[src/rtl/button_conditioner_pkg.sv]
// -----------------------------------------------------------------------------
// button_conditioner_pkg
//   Shared definitions for the push-button front end:
//   - channel indices of the four board buttons (Up, Down, TC, Lp)
//   - state encoding of the per-channel auto-repeat FSM
//   - helper that builds the default auto-repeat mask (Up and Down repeat)
// -----------------------------------------------------------------------------
package button_conditioner_pkg;

  localparam int BTN_UP        = 0;
  localparam int BTN_DOWN      = 1;
  localparam int BTN_TC        = 2;
  localparam int BTN_LP        = 3;
  localparam int N_BTN_DEFAULT = 4;

  // Auto-repeat FSM state. IDLE covers both "not pressed" and
  // "repeat disabled for this channel".
  typedef enum logic [1:0] {
    REP_IDLE   = 2'd0,
    REP_WAIT   = 2'd1,
    REP_REPEAT = 2'd2
  } rep_state_e;

  // Only the tone-stepping keys repeat; mode keys (TC, Lp) fire once per press.
  function automatic logic [N_BTN_DEFAULT-1:0] default_rep_mask();
    logic [N_BTN_DEFAULT-1:0] m;
    m           = '0;
    m[BTN_UP]   = 1'b1;
    m[BTN_DOWN] = 1'b1;
    m[BTN_TC]   = 1'b0;
    m[BTN_LP]   = 1'b0;
    return m;
  endfunction

endpackage

[src/rtl/debounce_channel.sv]
// -----------------------------------------------------------------------------
// debounce_channel
//   One button channel: 2-FF synchroniser, counter-based debounce, registered
//   press/release edge pulses and an optional auto-repeat FSM.
//
//   Ports:
//     clk_i      system clock, rising edge
//     rst_n_i    asynchronous active-low reset
//     btn_raw_i  raw pad level, 1 = pressed (only the synchroniser reads it)
//     level_o    debounced level
//     pulse_o    1-cycle pulse on accepted press and on each auto-repeat
//     rel_o      1-cycle pulse on accepted release
//     state_o    auto-repeat FSM state (debug visibility)
//
//   Handshake: none; all outputs are plain registered levels/pulses, valid
//   every cycle, with no backpressure.
// -----------------------------------------------------------------------------
module debounce_channel
  import button_conditioner_pkg::*;
#(
  parameter int DEB_CYCLES = 500000,
  parameter int DEB_W      = 20,
  parameter int REP_DELAY  = 25000000,
  parameter int REP_PERIOD = 5000000,
  parameter int REP_W      = 25,
  parameter bit REP_EN     = 1'b1
) (
  input  logic       clk_i,
  input  logic       rst_n_i,
  input  logic       btn_raw_i,
  output logic       level_o,
  output logic       pulse_o,
  output logic       rel_o,
  output rep_state_e state_o
);

  localparam logic [DEB_W-1:0] DEB_TC    = DEB_W'(DEB_CYCLES - 1);
  localparam logic [REP_W-1:0] DELAY_TC  = REP_W'(REP_DELAY - 1);
  localparam logic [REP_W-1:0] PERIOD_TC = REP_W'(REP_PERIOD - 1);

  logic [1:0]       sync_q;
  logic             s;
  logic [DEB_W-1:0] dc_q, dc_d;
  logic             level_q, level_d;
  logic             pulse_q, pulse_d;
  logic             rel_q, rel_d;
  logic             differs, deb_done, accept_press, accept_release;
  rep_state_e       state_q;
  logic [REP_W-1:0] rc_q;
  logic             rep_fire;

  assign s = sync_q[1];

  always_comb begin
    differs        = s ^ level_q;
    // Terminal-count compare comes first so dc never wraps.
    deb_done       = differs && (dc_q == DEB_TC);
    accept_press   = deb_done && s;
    accept_release = deb_done && !s;

    dc_d = '0;
    if (differs && !deb_done) begin
      dc_d = dc_q + 1'b1;
    end
    level_d = deb_done ? s : level_q;

    // A release accepted in the same cycle as a terminal count suppresses
    // the repeat pulse.
    rep_fire = 1'b0;
    if (!accept_release) begin
      if ((state_q == REP_WAIT) && (rc_q == DELAY_TC)) begin
        rep_fire = 1'b1;
      end
      if ((state_q == REP_REPEAT) && (rc_q == PERIOD_TC)) begin
        rep_fire = 1'b1;
      end
    end

    pulse_d = accept_press | rep_fire;
    rel_d   = accept_release;
  end

  always_ff @(posedge clk_i or negedge rst_n_i) begin
    if (!rst_n_i) begin
      sync_q  <= '0;
      dc_q    <= '0;
      level_q <= 1'b0;
      pulse_q <= 1'b0;
      rel_q   <= 1'b0;
    end else begin
      sync_q  <= {sync_q[0], btn_raw_i};
      dc_q    <= dc_d;
      level_q <= level_d;
      pulse_q <= pulse_d;
      rel_q   <= rel_d;
    end
  end

  generate
    if (REP_EN) begin : g_rep
      // Auto-repeat: WAIT counts the initial hold delay, REPEAT the period.
      always_ff @(posedge clk_i or negedge rst_n_i) begin
        if (!rst_n_i) begin
          state_q <= REP_IDLE;
          rc_q    <= '0;
        end else begin
          case (state_q)
            REP_IDLE: begin
              rc_q <= '0;
              if (accept_press) begin
                state_q <= REP_WAIT;
              end
            end
            REP_WAIT: begin
              if (accept_release || !level_q) begin
                state_q <= REP_IDLE;
                rc_q    <= '0;
              end else if (rc_q == DELAY_TC) begin
                state_q <= REP_REPEAT;
                rc_q    <= '0;
              end else begin
                rc_q <= rc_q + 1'b1;
              end
            end
            REP_REPEAT: begin
              if (accept_release || !level_q) begin
                state_q <= REP_IDLE;
                rc_q    <= '0;
              end else if (rc_q == PERIOD_TC) begin
                rc_q <= '0;
              end else begin
                rc_q <= rc_q + 1'b1;
              end
            end
            default: begin
              state_q <= REP_IDLE;
              rc_q    <= '0;
            end
          endcase
        end
      end
    end else begin : g_norep
      // Non-repeating channel: FSM parked in IDLE, counter held at zero.
      assign state_q = REP_IDLE;
      assign rc_q    = '0;
    end
  endgenerate

  assign level_o = level_q;
  assign pulse_o = pulse_q;
  assign rel_o   = rel_q;
  assign state_o = state_q;

endmodule

[src/rtl/button_conditioner.sv]
// -----------------------------------------------------------------------------
// button_conditioner
//   Push-button front end for the chroma control stage. Every raw pad input is
//   synchronised, debounced and edge-detected; Up and Down also auto-repeat
//   while held so a held key steps the tone continuously.
//
//   Ports:
//     Clk            system clock, rising edge
//     reset          asynchronous active-low reset
//     btn_raw        raw pad levels, 1 = pressed; [0]Up [1]Down [2]TC [3]Lp
//     btn_level      debounced level per channel
//     btn_pulse      1-cycle pulse on accepted press and on each auto-repeat
//     btn_rel        1-cycle pulse on accepted release
//     dbg_rep_state  per-channel auto-repeat FSM state, 2 bits per channel
//
//   Channels are fully independent; no cross-channel logic exists here.
// -----------------------------------------------------------------------------
module button_conditioner
  import button_conditioner_pkg::*;
#(
  parameter int               N_BTN      = N_BTN_DEFAULT,
  parameter int               DEB_CYCLES = 500000,
  parameter int               DEB_W      = 20,
  parameter int               REP_DELAY  = 25000000,
  parameter int               REP_PERIOD = 5000000,
  parameter int               REP_W      = 25,
  parameter logic [N_BTN-1:0] REP_MASK   = N_BTN'(default_rep_mask())
) (
  input  logic               Clk,
  input  logic               reset,
  input  logic [N_BTN-1:0]   btn_raw,
  output logic [N_BTN-1:0]   btn_level,
  output logic [N_BTN-1:0]   btn_pulse,
  output logic [N_BTN-1:0]   btn_rel,
  output logic [2*N_BTN-1:0] dbg_rep_state
);

  for (genvar i = 0; i < N_BTN; i++) begin : g_ch
    rep_state_e st;

    debounce_channel #(
      .DEB_CYCLES (DEB_CYCLES),
      .DEB_W      (DEB_W),
      .REP_DELAY  (REP_DELAY),
      .REP_PERIOD (REP_PERIOD),
      .REP_W      (REP_W),
      .REP_EN     (REP_MASK[i])
    ) u_ch (
      .clk_i     (Clk),
      .rst_n_i   (reset),
      .btn_raw_i (btn_raw[i]),
      .level_o   (btn_level[i]),
      .pulse_o   (btn_pulse[i]),
      .rel_o     (btn_rel[i]),
      .state_o   (st)
    );

    assign dbg_rep_state[2*i +: 2] = st;
  end

endmodule

[config.mk]
export PLATFORM = ihp-sg13g2
export DESIGN_NAME = button_conditioner
export DESIGN_NICKNAME = d
export VERILOG_FILES = /design/src/rtl/button_conditioner_pkg.sv /design/src/rtl/debounce_channel.sv /design/src/rtl/button_conditioner.sv
export SDC_FILE = /design/constraint.sdc
export NUM_CORES = 1
export LEC_CHECK = 0
export ABC_AREA = 1
export BUFFER_PORTS_ARGS = -buffer_cell sg13g2_buf_2
export CAP_MARGIN = 10
export CORE_MARGIN = 18
export CORE_UTILIZATION = 65
export CTS_BUF_LIST = sg13g2_buf_2 sg13g2_buf_4 sg13g2_buf_8
export CTS_CLUSTER_DIAMETER = 40
export DETAILED_ROUTE_END_ITERATION = 10
export PLACE_DENSITY = 0.95
export SYNTH_ARGS = -nofsm -noshare
export SYNTH_HDL_FRONTEND = slang
export SYNTH_SLANG_ARGS = --single-unit
[constraint.sdc]
create_clock -name Clk -period 3.86 [get_ports Clk]
set_input_delay 0.965 -clock Clk [delete_from_list [all_inputs] [get_ports Clk]]
set_output_delay 0.965 -clock Clk [all_outputs]
set_load 0.01 [all_outputs]
==> impl_metrics.toml, run 1 <==
[run_status]
outcome = "complete, but fails checks"
violations = "max-fanout violations"

[drt]
drt-wirelength-per-cell_microns = 22.4
metal3WireLength_microns = 7940
via_count = 5621
dr.pass1.iters = 5
drc = 0
drt_first_iter_violations = 374
ant_nets = 0
wl_metal2_microns = 11100
vias_per_cell = 6.21
wl_microns = 20300
metal4_length_microns = 1220

[power]
power_density_nw_per_um2 = 253
leakagePower_nw = 385
vdd_drop_max_uv = 2550

[timing]
drv_fanout = 1
worstMarginPinSlew_ps = 293
timing.final.ws_setup_ps = 1790
setup_tns_ps = 0
slew_violations = 0
hold_violations = 0
period_needed_ps = 2070
rsz0062_at_grt = "false"
slew_headroom = 0.883
clock.fmax_mhz = 483
setup_viol = 0
skew_ps = 6.82
period_share = 0.536

[logic_synthesis]
yosys.area.top_type = "dfrbpq_1"
seq_area_frac_synth = 0.586
synth-xor-area-share = 0.00451
synth-simple-area-share = 0.328
synth_cell_types = 24
synth_cells = 814
ys_ff_latch = 154
synth_compound_area_frac = 0.0159
yosysMostFrequentCell = "nor2_1"
synth_commonest_cells = "nor2_1, dfrbpq_1, inv_1"
synth_comb_area_leader = "simple AND/OR/NAND/NOR gates"
synthMuxAreaShare = 0
yosysTopAreaCellShare = 0.586
yosys-top-cells-area = "dfrbpq_1, nor2_1, nor3_1"
syn-mean-instance-area_sq_um = 15.8
synth_flop_cell = "dfrbpq_1"
syn_area_sq_um = 12900
yosys_warnings = 1

[critical_path]
worstSetupPathDepth = 16
critPathBufInv = 0
reg2reg_depth = 16
slowest_delay_ps = 200
path_cells = "nand2_1 -> nor2b_2 -> nand2_1 -> nor2b_2 -> nand3_1 -> nor2_2 -> nand2_1 -> nor2_2 -> nand2_2 -> nor3_2 -> nand3_1 -> nor3_2 -> nand2_1 -> nand2_1 -> nand2_1 -> nor2_1"
start_kind = "register"
cp_slowest_cell = "dfrbpq_1"
crit_top_cell = "nand2_1"
crit_family = "simple AND/OR/NAND/NOR gates"
crit_type = "reg -> reg"
crit_arrival_ps = 2240
cp_max_fo = 5
critPathCaptureType = "register"
required_ps = 4030

[clock_tree]
clkTransAtPathRegs_ps = 30
cts_tree = "done"
htree_levels = 5
cts.repair.resized = 0
cts_setup_buffers = 0
cts_max_path_buffers = 3
cts_buffers = 49
cts_root_buffer = "buf_8"
clkLatencyLatePin_ps = 300
cts_hold_buffers = 0
cts_sinks = 154

[global_routing]
grt_usage = 0.0916
grt_pass1_wl_microns = 34100
use_metal2 = 0.248
gr-total-overflow = 0
grtUsagemetal4 = 0.00174
antenna_found_initial = 0
grt_pass1_vias = 5572
grt_max_degree = 17
grt_use_metal3 = 0.131
top_usage_layer = "Metal2"

[floorplan]
dieArea_sq_um = 31200
dieHeight_microns = 177
rows = 36
dieWidth_microns = 177
core_area_sq_um = 19100
start_util = 0.675
taps = 0
io_pins = 26

[final_layout]
layout.nets = 907
antenna_cells = 0
drive_gt1_frac = 0.126
area_growth_pct = 11.6
multi_input_area_sq_um = 4490
n_fill_cell = 776
layout.cells.non_filler = 905
design_area_sq_um = 14400
seq_area_sq_um = 7540

[hold_path]
min_path_type = "reg -> reg"
whs_path_depth = 0

[placement]
port-buffer-count = 21
dp_cells = 850
place_area_sq_um = 13200
pre_cts_ws_ps = 1800
gp_congestion = 0.485
hpwlAfterDp_microns = 13500

[job]
maxCapViolations = 0
==> cell families (layout without fill, tap and decap cells) <==
family / Yosys count / after routing
buffers and inverters: 144 / 232
AOI/OAI and AO/OA: 22 / 22
and+or+nand+nor: 489 / 489
DFF: 154 / 154
xor gates and xnor gates: 4 / 4
other: 1 / 4
==> where the power goes <==
part	internal (mW)	total [mW]	switching [mW]
Sequential	2.17	2.18	0.00474
Clock	0.932	1.41	0.482
Combinational	0.0123	0.0468	0.0344
Total	3.12	3.64	0.521
==> sequential cells by signal (all words and copies together) (netlist names) <==
signal,count
g_ch.u_ch.pulse_o,4
g_ch.u_ch.state_o,4
g_ch.u_ch.rel_o,4
g_ch.u_ch.dc_q,80
g_ch.u_ch.level_o,4
g_ch.u_ch.rc_q,50
g_ch.u_ch.sync_q,8
==> per-stage QoR <==
stage               total power, mW  hold slack [ps]  utilization
detailed placement             2.24              191        0.690
floorplan                      2.21              184            -
global placement               2.24              184        0.690
global route                   3.73              196        0.753
finish                         3.64              193        0.753
CTS                            3.65              191        0.753
==> cell type report <==
type,instances,area share
multi-input combinational,515,0.313
tie,4,0.00202
clock buffer,49,0.0805
timing repair buffer,56,0.0310
inverter,121,0.0459
sequential,154,0.526
clock inverter,6,0.00228
==> worst paths after layout <==
check                                            startpoint                                to  slack, ps
max                          g_ch[1].u_ch.dc_q[0]$_DFF_PN0_   g_ch[1].u_ch.dc_q[19]$_DFF_PN0_       1790
min                        g_ch[3].u_ch.sync_q[0]$_DFF_PN0_  g_ch[3].u_ch.sync_q[1]$_DFF_PN0_        190
max reg2reg                  g_ch[1].u_ch.dc_q[0]$_DFF_PN0_   g_ch[1].u_ch.dc_q[19]$_DFF_PN0_       1790
min reg2reg                g_ch[3].u_ch.sync_q[0]$_DFF_PN0_  g_ch[3].u_ch.sync_q[1]$_DFF_PN0_        190
max in group asynchronous                             reset    g_ch[1].u_ch.rc_q[0]$_DFF_PN0_       2120
min in group asynchronous                             reset    g_ch[0].u_ch.rc_q[5]$_DFF_PN0_        920
==> layer usage <==
layer / share of wire / vias up
Metal5: 0.00059 / -
Metal3: 0.39 / 240
Metal4: 0.060 / 2
Metal2: 0.55 / 2497
Metal1: - / 2882
==> cell usage in the layout, fill, tap and decap left out, drive strengths merged <==
| cell | synthesis | final |
|---|---|---|
| inv | 121 | 127 |
| and2 | 10 | 10 |
| tielo | 1 | 4 |
| buf | 23 | 105 |
| a221oi | 1 | 1 |
| nand2 | 78 | 78 |
| nand4 | 10 | 10 |
| or3 | 1 | 1 |
| nand2b | 10 | 10 |
| nand3b | 1 | 1 |
| nand3 | 27 | 27 |
| xor2 | 4 | 4 |
| nor4 | 10 | 10 |
| and3 | 1 | 1 |
| nor3 | 134 | 134 |
| nor2b | 27 | 27 |
| a21oi | 7 | 7 |
| o21ai | 14 | 14 |
| dfrbpq | 154 | 154 |
| nor2 | 180 | 180 |
Power figures use the tool's default switching activity.
==> inputs of run 2 (changes only) <==
CORE_UTILIZATION = 56   (was 65)
PLACE_DENSITY = 0.91   (was 0.95)
clock period = 1.9 ns   (was 3.86 ns; I/O delays follow)
==> run 2 against run 1 <==
  * The flow finishes with violations (max-fanout violations, negative setup slack)
  * Count of clock-buffer cells in the layout stayed put
  * Final cell count is 9.1% higher
  * Maximum frequency is 5.6% higher
  * Non-clock buffer count grew 82
  * First-iteration DRC count increased by 5.9%
  * Final area increased by 5.1%
  * Via count up 3.7%
  * Global-route usage decreased by 1.8 points
  * Combinational power is 120% higher
  * Clock power up 100%
==> impl_metrics.toml, run 2 (synthesized netlist as in run 1, its figures left out) <==
[run_status]
outcome = "complete, but fails checks"
violations = "max-fanout violations, negative setup slack"

[critical_path]
rrSetupSlack_ps = -60
crit_type = "reg -> reg"
crit_arrival_ps = 2140
r2r_start = "g_ch[2].u_ch.dc_q[0]$_DFF_PN0_"
r2r_end = "g_ch[2].u_ch.dc_q[4]$_DFF_PN0_"
endpoint = "g_ch[2].u_ch.dc_q[4]$_DFF_PN0_"
start_kind = "register"
required_ps = 2080
critPathCaptureType = "register"
reg2reg_depth = 23
startpoint = "g_ch[2].u_ch.dc_q[0]$_DFF_PN0_"
cp_max_fo = 4

[final_layout]
reg_top3 = "g_ch.u_ch.dc_q (80), g_ch.u_ch.rc_q (50), g_ch.u_ch.sync_q (8)"
area_growth_pct = 17.3
antenna_cells = 0
largest-register = "g_ch.u_ch.dc_q"
final_cell_mix = "nor2_1, dfrbpq_1, inv_1, nor3_1, buf_1"
largest_register_ff_count = 80
drive_gt1_frac = 0.158
n_fill_cell = 970
layout.nets = 989
final_util = 0.677
mostFrequentLayoutCell = "nor2_1"
layout.cells.non_filler = 987

[clock_tree]
cts_max_path_buffers = 3
htree_levels = 5
clkTransAtPathRegs_ps = 20
cts_sinks = 154
clkLatencyLatePin_ps = 310
cts_tree = "done"
cts_buffers = 49
cts_root_buffer = "buf_8"

[timing]
whs_ps = 191
worstMarginPinSlew_ps = 268
setup_viol = 1
slew_headroom = 0.893
skew_ps = 9.72
clock.fmax_mhz = 511
setup_tns_ps = -58.6
period_needed_ps = 1960
slew_violations = 0
hold_violations = 0
timing.final.ws_setup_ps = -58.6
rsz0062_at_grt = "true"
period_share = 1.03
drv_fanout = 1

[drt]
metal4_length_microns = 951
metal3WireLength_microns = 8250
vias_per_cell = 5.91
ant_nets = 0
dr.pass1.iters = 4
wl_metal2_microns = 11200
drc = 0
wl_microns = 20400
drt-wirelength-per-cell_microns = 20.6
via_count = 5831
drt_first_iter_violations = 396

[floorplan]
start_util = 0.577
io_pins = 26
dieHeight_microns = 188
core_area_sq_um = 22300
dieArea_sq_um = 35200
rows = 39
dieWidth_microns = 188
taps = 0

[hold_path]
min_path_type = "reg -> reg"

[placement]
dp_cells = 857
gp_congestion = 0.484
hpwlAfterDp_microns = 13200
port-buffer-count = 21

[power]
leakagePower_nw = 552
p_total_mw = 7.39
power_density_nw_per_um2 = 490
vdd_drop_max_uv = 5550

[global_routing]
grt_max_degree = 17
grt_pass1_wl_microns = 31600
grt_pass1_vias = 5500
antenna_found_initial = 0
gr-total-overflow = 0
grt_usage = 0.0732

[job]
maxCapViolations = 0
## run 2: cell types whose count changed in the layout (fill, tap and decap cells not counted), moves of 7 or more
cell / before / now
dfrbpq_1: 154 / 147
buf_1: 35 / 107
dfrbpq_2: 0 / 7
nand2_1: 68 / 52
nand2_2: 10 / 26
buf_2: 21 / 28
## run 2: how the worst min path moves through the flow
stage	startpoint	to	slack (ps)	depth (start not counted)
floorplan	g_ch[0].u_ch.sync_q[0]$_DFF_PN0_	g_ch[0].u_ch.sync_q[1]$_DFF_PN0_	180	0
global placement	g_ch[0].u_ch.sync_q[0]$_DFF_PN0_	g_ch[0].u_ch.sync_q[1]$_DFF_PN0_	180	0
detailed placement	g_ch[0].u_ch.sync_q[0]$_DFF_PN0_	g_ch[0].u_ch.sync_q[1]$_DFF_PN0_	180	0
CTS	g_ch[0].u_ch.sync_q[0]$_DFF_PN0_	g_ch[0].u_ch.sync_q[1]$_DFF_PN0_	190	0
global route	g_ch[0].u_ch.sync_q[0]$_DFF_PN0_	g_ch[0].u_ch.sync_q[1]$_DFF_PN0_	190	0
finish	g_ch[0].u_ch.sync_q[0]$_DFF_PN0_	g_ch[0].u_ch.sync_q[1]$_DFF_PN0_	190	0
## run 2: layer usage
| layer | global-route usage | up-vias | part of all wire |
|---|---|---|---|
| Metal5 | 0 | - | 0 |
| Metal1 | - | 3049 | - |
| Metal4 | 0.00101 | 0 | 0.047 |
| Metal2 | 0.190 | 2607 | 0.55 |
| Metal3 | 0.111 | 175 | 0.40 |
## run 2: timing repair
action                                 4_1_cts  5_1_grt
hold buffers                                 0        0
endpoints found under the hold margin        0        0
setup buffers                                2       73
gates resized for setup                      1       33
setup endpoints to repair                    1       43
pin swaps                                    5       34
## run 2: cell type report
type / count / area, sq um / share of cell area
Clock buffer: 49 / 1160 / 0.0766
Multi-Input combinational cell: 515 / 4580 / 0.304
Clock inverter: 6 / 32.7 / 0.00216
Sequential cell: 154 / 7560 / 0.501
Timing Repair Buffer: 138 / 1070 / 0.0712
Inverter: 121 / 660 / 0.0438
Tie cell: 4 / 29.0 / 0.00192
## run 2: stage by stage
stage	cell area, sq um	setup slack (ps)
detailed placement	13200	34.3
global placement	13200	136
finish	15100	-58.6
CTS	14400	13.0
global route	15100	-177
floorplan	12900	280
## run 2: power breakdown
group / total (mW) / internal [mW] / switching (mW)
combinational: 0.101 / 0.0284 / 0.0721
sequential: 4.42 / 4.41 / 0.0109
clock: 2.86 / 1.89 / 0.969
## run 2: critical path, stage by stage, from the launching register on
cell	delay, ps
dfrbpq_2	190
nand2_2	60
nor2b_2	80
nand2_2	70
nor2b_2	100
buf_1	90
buf_1	60
buf_1	60
buf_1	70
buf_1	70
buf_1	80
buf_1	70
buf_1	60
buf_1	80
buf_1	70
buf_1	70
buf_1	70
buf_1	60
buf_1	70
buf_1	60
buf_1	70
buf_1	70
buf_1	70
nor3_1	50
==> inputs of run 3 (changes only) <==
CELL_PAD_IN_SITES_DETAIL_PLACEMENT = 1   (was default)
CELL_PAD_IN_SITES_GLOBAL_PLACEMENT = 1   (was default)
CORE_UTILIZATION = 45   (was 56)
GPL_TIMING_DRIVEN = 0   (was default)
PLACE_DENSITY = 0.9   (was 0.91)
==> run 3 against run 2 <==
  * The flow still finishes with violations (max-fanout violations, negative setup slack)
  * Highest routed layer unchanged
  * Clock skew rose by 5.0 ps
  * Non-clock buffer count increased by 44
  * Via count rose by 2.2%
  * Combinational power increased by 7%
  * Critical path type unchanged
  * Maximum frequency shrank 1.9%
  * Utilization is 13 points lower
  * Sequential cell count stayed put
  * Total power up 0.20%
  * Worst hold slack about the same
  * Final area is 2.0% higher
  * Wire length is 16% higher
  * Final cell count up 4.5%
==> impl_metrics.toml, run 3 (synthesized netlist as in run 1, its figures left out) <==
[run_status]
outcome = "complete, but fails checks"
violations = "max-fanout violations, negative setup slack"

[clock_tree]
cts_buffers = 49
cts_max_path_buffers = 3
cts_tree = "done"
clkTransAtPathRegs_ps = 30
cts_root_buffer = "buf_8"
htree_levels = 5
cts_sinks = 154
clkLatencyLatePin_ps = 310

[floorplan]
io_pins = 26
core_area_sq_um = 28000
taps = 0
rows = 44
dieArea_sq_um = 42100
dieWidth_microns = 205
dieHeight_microns = 205
start_util = 0.459

[drt]
via_count = 5962
drc = 0
dr.pass1.iters = 4
vias_per_cell = 5.78
wl_microns = 23700
drt_first_iter_violations = 250
drt-wirelength-per-cell_microns = 23.0
ant_nets = 0

[power]
power_density_nw_per_um2 = 481
vdd_drop_max_uv = 8210
leakagePower_nw = 749

[timing]
rsz0062_at_grt = "true"
setup_tns_ps = -121
slew_headroom = 0.875
drv_fanout = 1
setup_viol = 2
hold_violations = 0
whs_ps = 191
skew_ps = 14.8
clock.fmax_mhz = 501
period_share = 1.05
period_needed_ps = 2000
worstMarginPinSlew_ps = 313
slew_violations = 0
timing.final.ws_setup_ps = -96.9

[final_layout]
largest_register_ff_count = 80
drive_gt1_frac = 0.145
final_cell_mix = "nor2_1, buf_1, dfrbpq_1, inv_1, nor3_1"
largest-register = "g_ch.u_ch.dc_q"
reg_top3 = "g_ch.u_ch.dc_q (80), g_ch.u_ch.rc_q (50), g_ch.u_ch.sync_q (8)"
mostFrequentLayoutCell = "nor2_1"
antenna_cells = 0
area_growth_pct = 19.7
layout.cells.non_filler = 1031
layout.nets = 1033
design_area_sq_um = 15400

[placement]
pre_cts_ws_ps = -60.9
gp_congestion = 0.482
hpwlAfterDp_microns = 15300
place_area_sq_um = 13300
port-buffer-count = 21
dp_cells = 874

[global_routing]
gr-total-overflow = 0
grt_max_degree = 17
antenna_found_initial = 0
grt_pass1_vias = 5925
grt_usage = 0.0705
grt_pass1_wl_microns = 35700

[hold_path]
min_from = "g_ch[1].u_ch.sync_q[0]$_DFF_PN0_"
min_path_type = "reg -> reg"

[critical_path]
critPathCaptureType = "register"
crit_arrival_ps = 2170
start_kind = "register"
required_ps = 2070
cp_max_fo = 3
r2r_start = "g_ch[1].u_ch.dc_q[1]$_DFF_PN0_"
crit_type = "reg -> reg"
startpoint = "g_ch[1].u_ch.dc_q[1]$_DFF_PN0_"

[job]
maxCapViolations = 0
## run 3: cell types whose count changed in the layout (fill, tap and decap cells not counted), sizes merged
| cell | previous run | this run |
|---|---|---|
| buf | 187 | 231 |
## run 3: worst paths after layout
path                                                          to  slack, ps  depth (start not counted)
worst max-delay path              g_ch[1].u_ch.dc_q[4]$_DFF_PN0_       -100                         23
worst min-delay path            g_ch[1].u_ch.sync_q[1]$_DFF_PN0_        190                          0
worst max register to register    g_ch[1].u_ch.dc_q[4]$_DFF_PN0_       -100                         23
worst min register to register  g_ch[1].u_ch.sync_q[1]$_DFF_PN0_        190                          0
max in group asynchronous        g_ch[2].u_ch.dc_q[19]$_DFF_PN0_        270                          7
min in group asynchronous        g_ch[0].u_ch.dc_q[15]$_DFF_PN0_        640                          3
## run 3: worst max-delay path: stages, from the launching register on
cell      delay [ps]
dfrbpq_2         190
nand2_2           60
nor2b_2           80
nand2_2           80
buf_1             90
buf_1             70
buf_1             70
buf_1             70
buf_1             60
buf_1             60
buf_1             70
buf_1             80
buf_1             80
buf_1             80
buf_1             70
buf_1             70
buf_1             80
buf_1             80
buf_1             70
buf_1             70
buf_1             80
inv_2             40
nor2_1            30
nor3_1            90
## run 3: cell type report
class,count,area (sq um)
sequential,154,7550
fill,1923,12600
tie,4,29.0
clock inverter,6,32.7
clock buffer,49,1160
multi-input combinational,515,4580
timing repair buffer,159,1220
inverter,121,668
buffer,23,167
## run 3: layer usage
metal | GRT usage | routed length [microns] | up-vias
Metal4 | 0.000318 | 746 | 0
Metal2 | 0.180 | 13900 | 2699
Metal3 | 0.110 | 9130 | 117
Metal5 | 0 | 0 | -
Metal1 | - | - | 3146
## run 3: power by group
part           internal (mW)  switching, mW  total, mW
registers               4.41         0.0106       4.42
clock network           1.89          0.977       2.87
logic                 0.0291         0.0793      0.108
## run 3: timing repair
action                     in CTS  in global routing
setup endpoints to repair      11                 47
resized for setup               3                 34
pin swaps                      11                 33
setup buffers                  29                 77
hold buffers                    0                  0
## run 3: metrics by stage
step                       util  power, mW
after floorplan               -       4.49
after global placement    0.467       4.56
after detailed placement  0.476       4.56
after CTS                 0.526       7.43
after global routing      0.550       7.60
final                     0.550       7.40
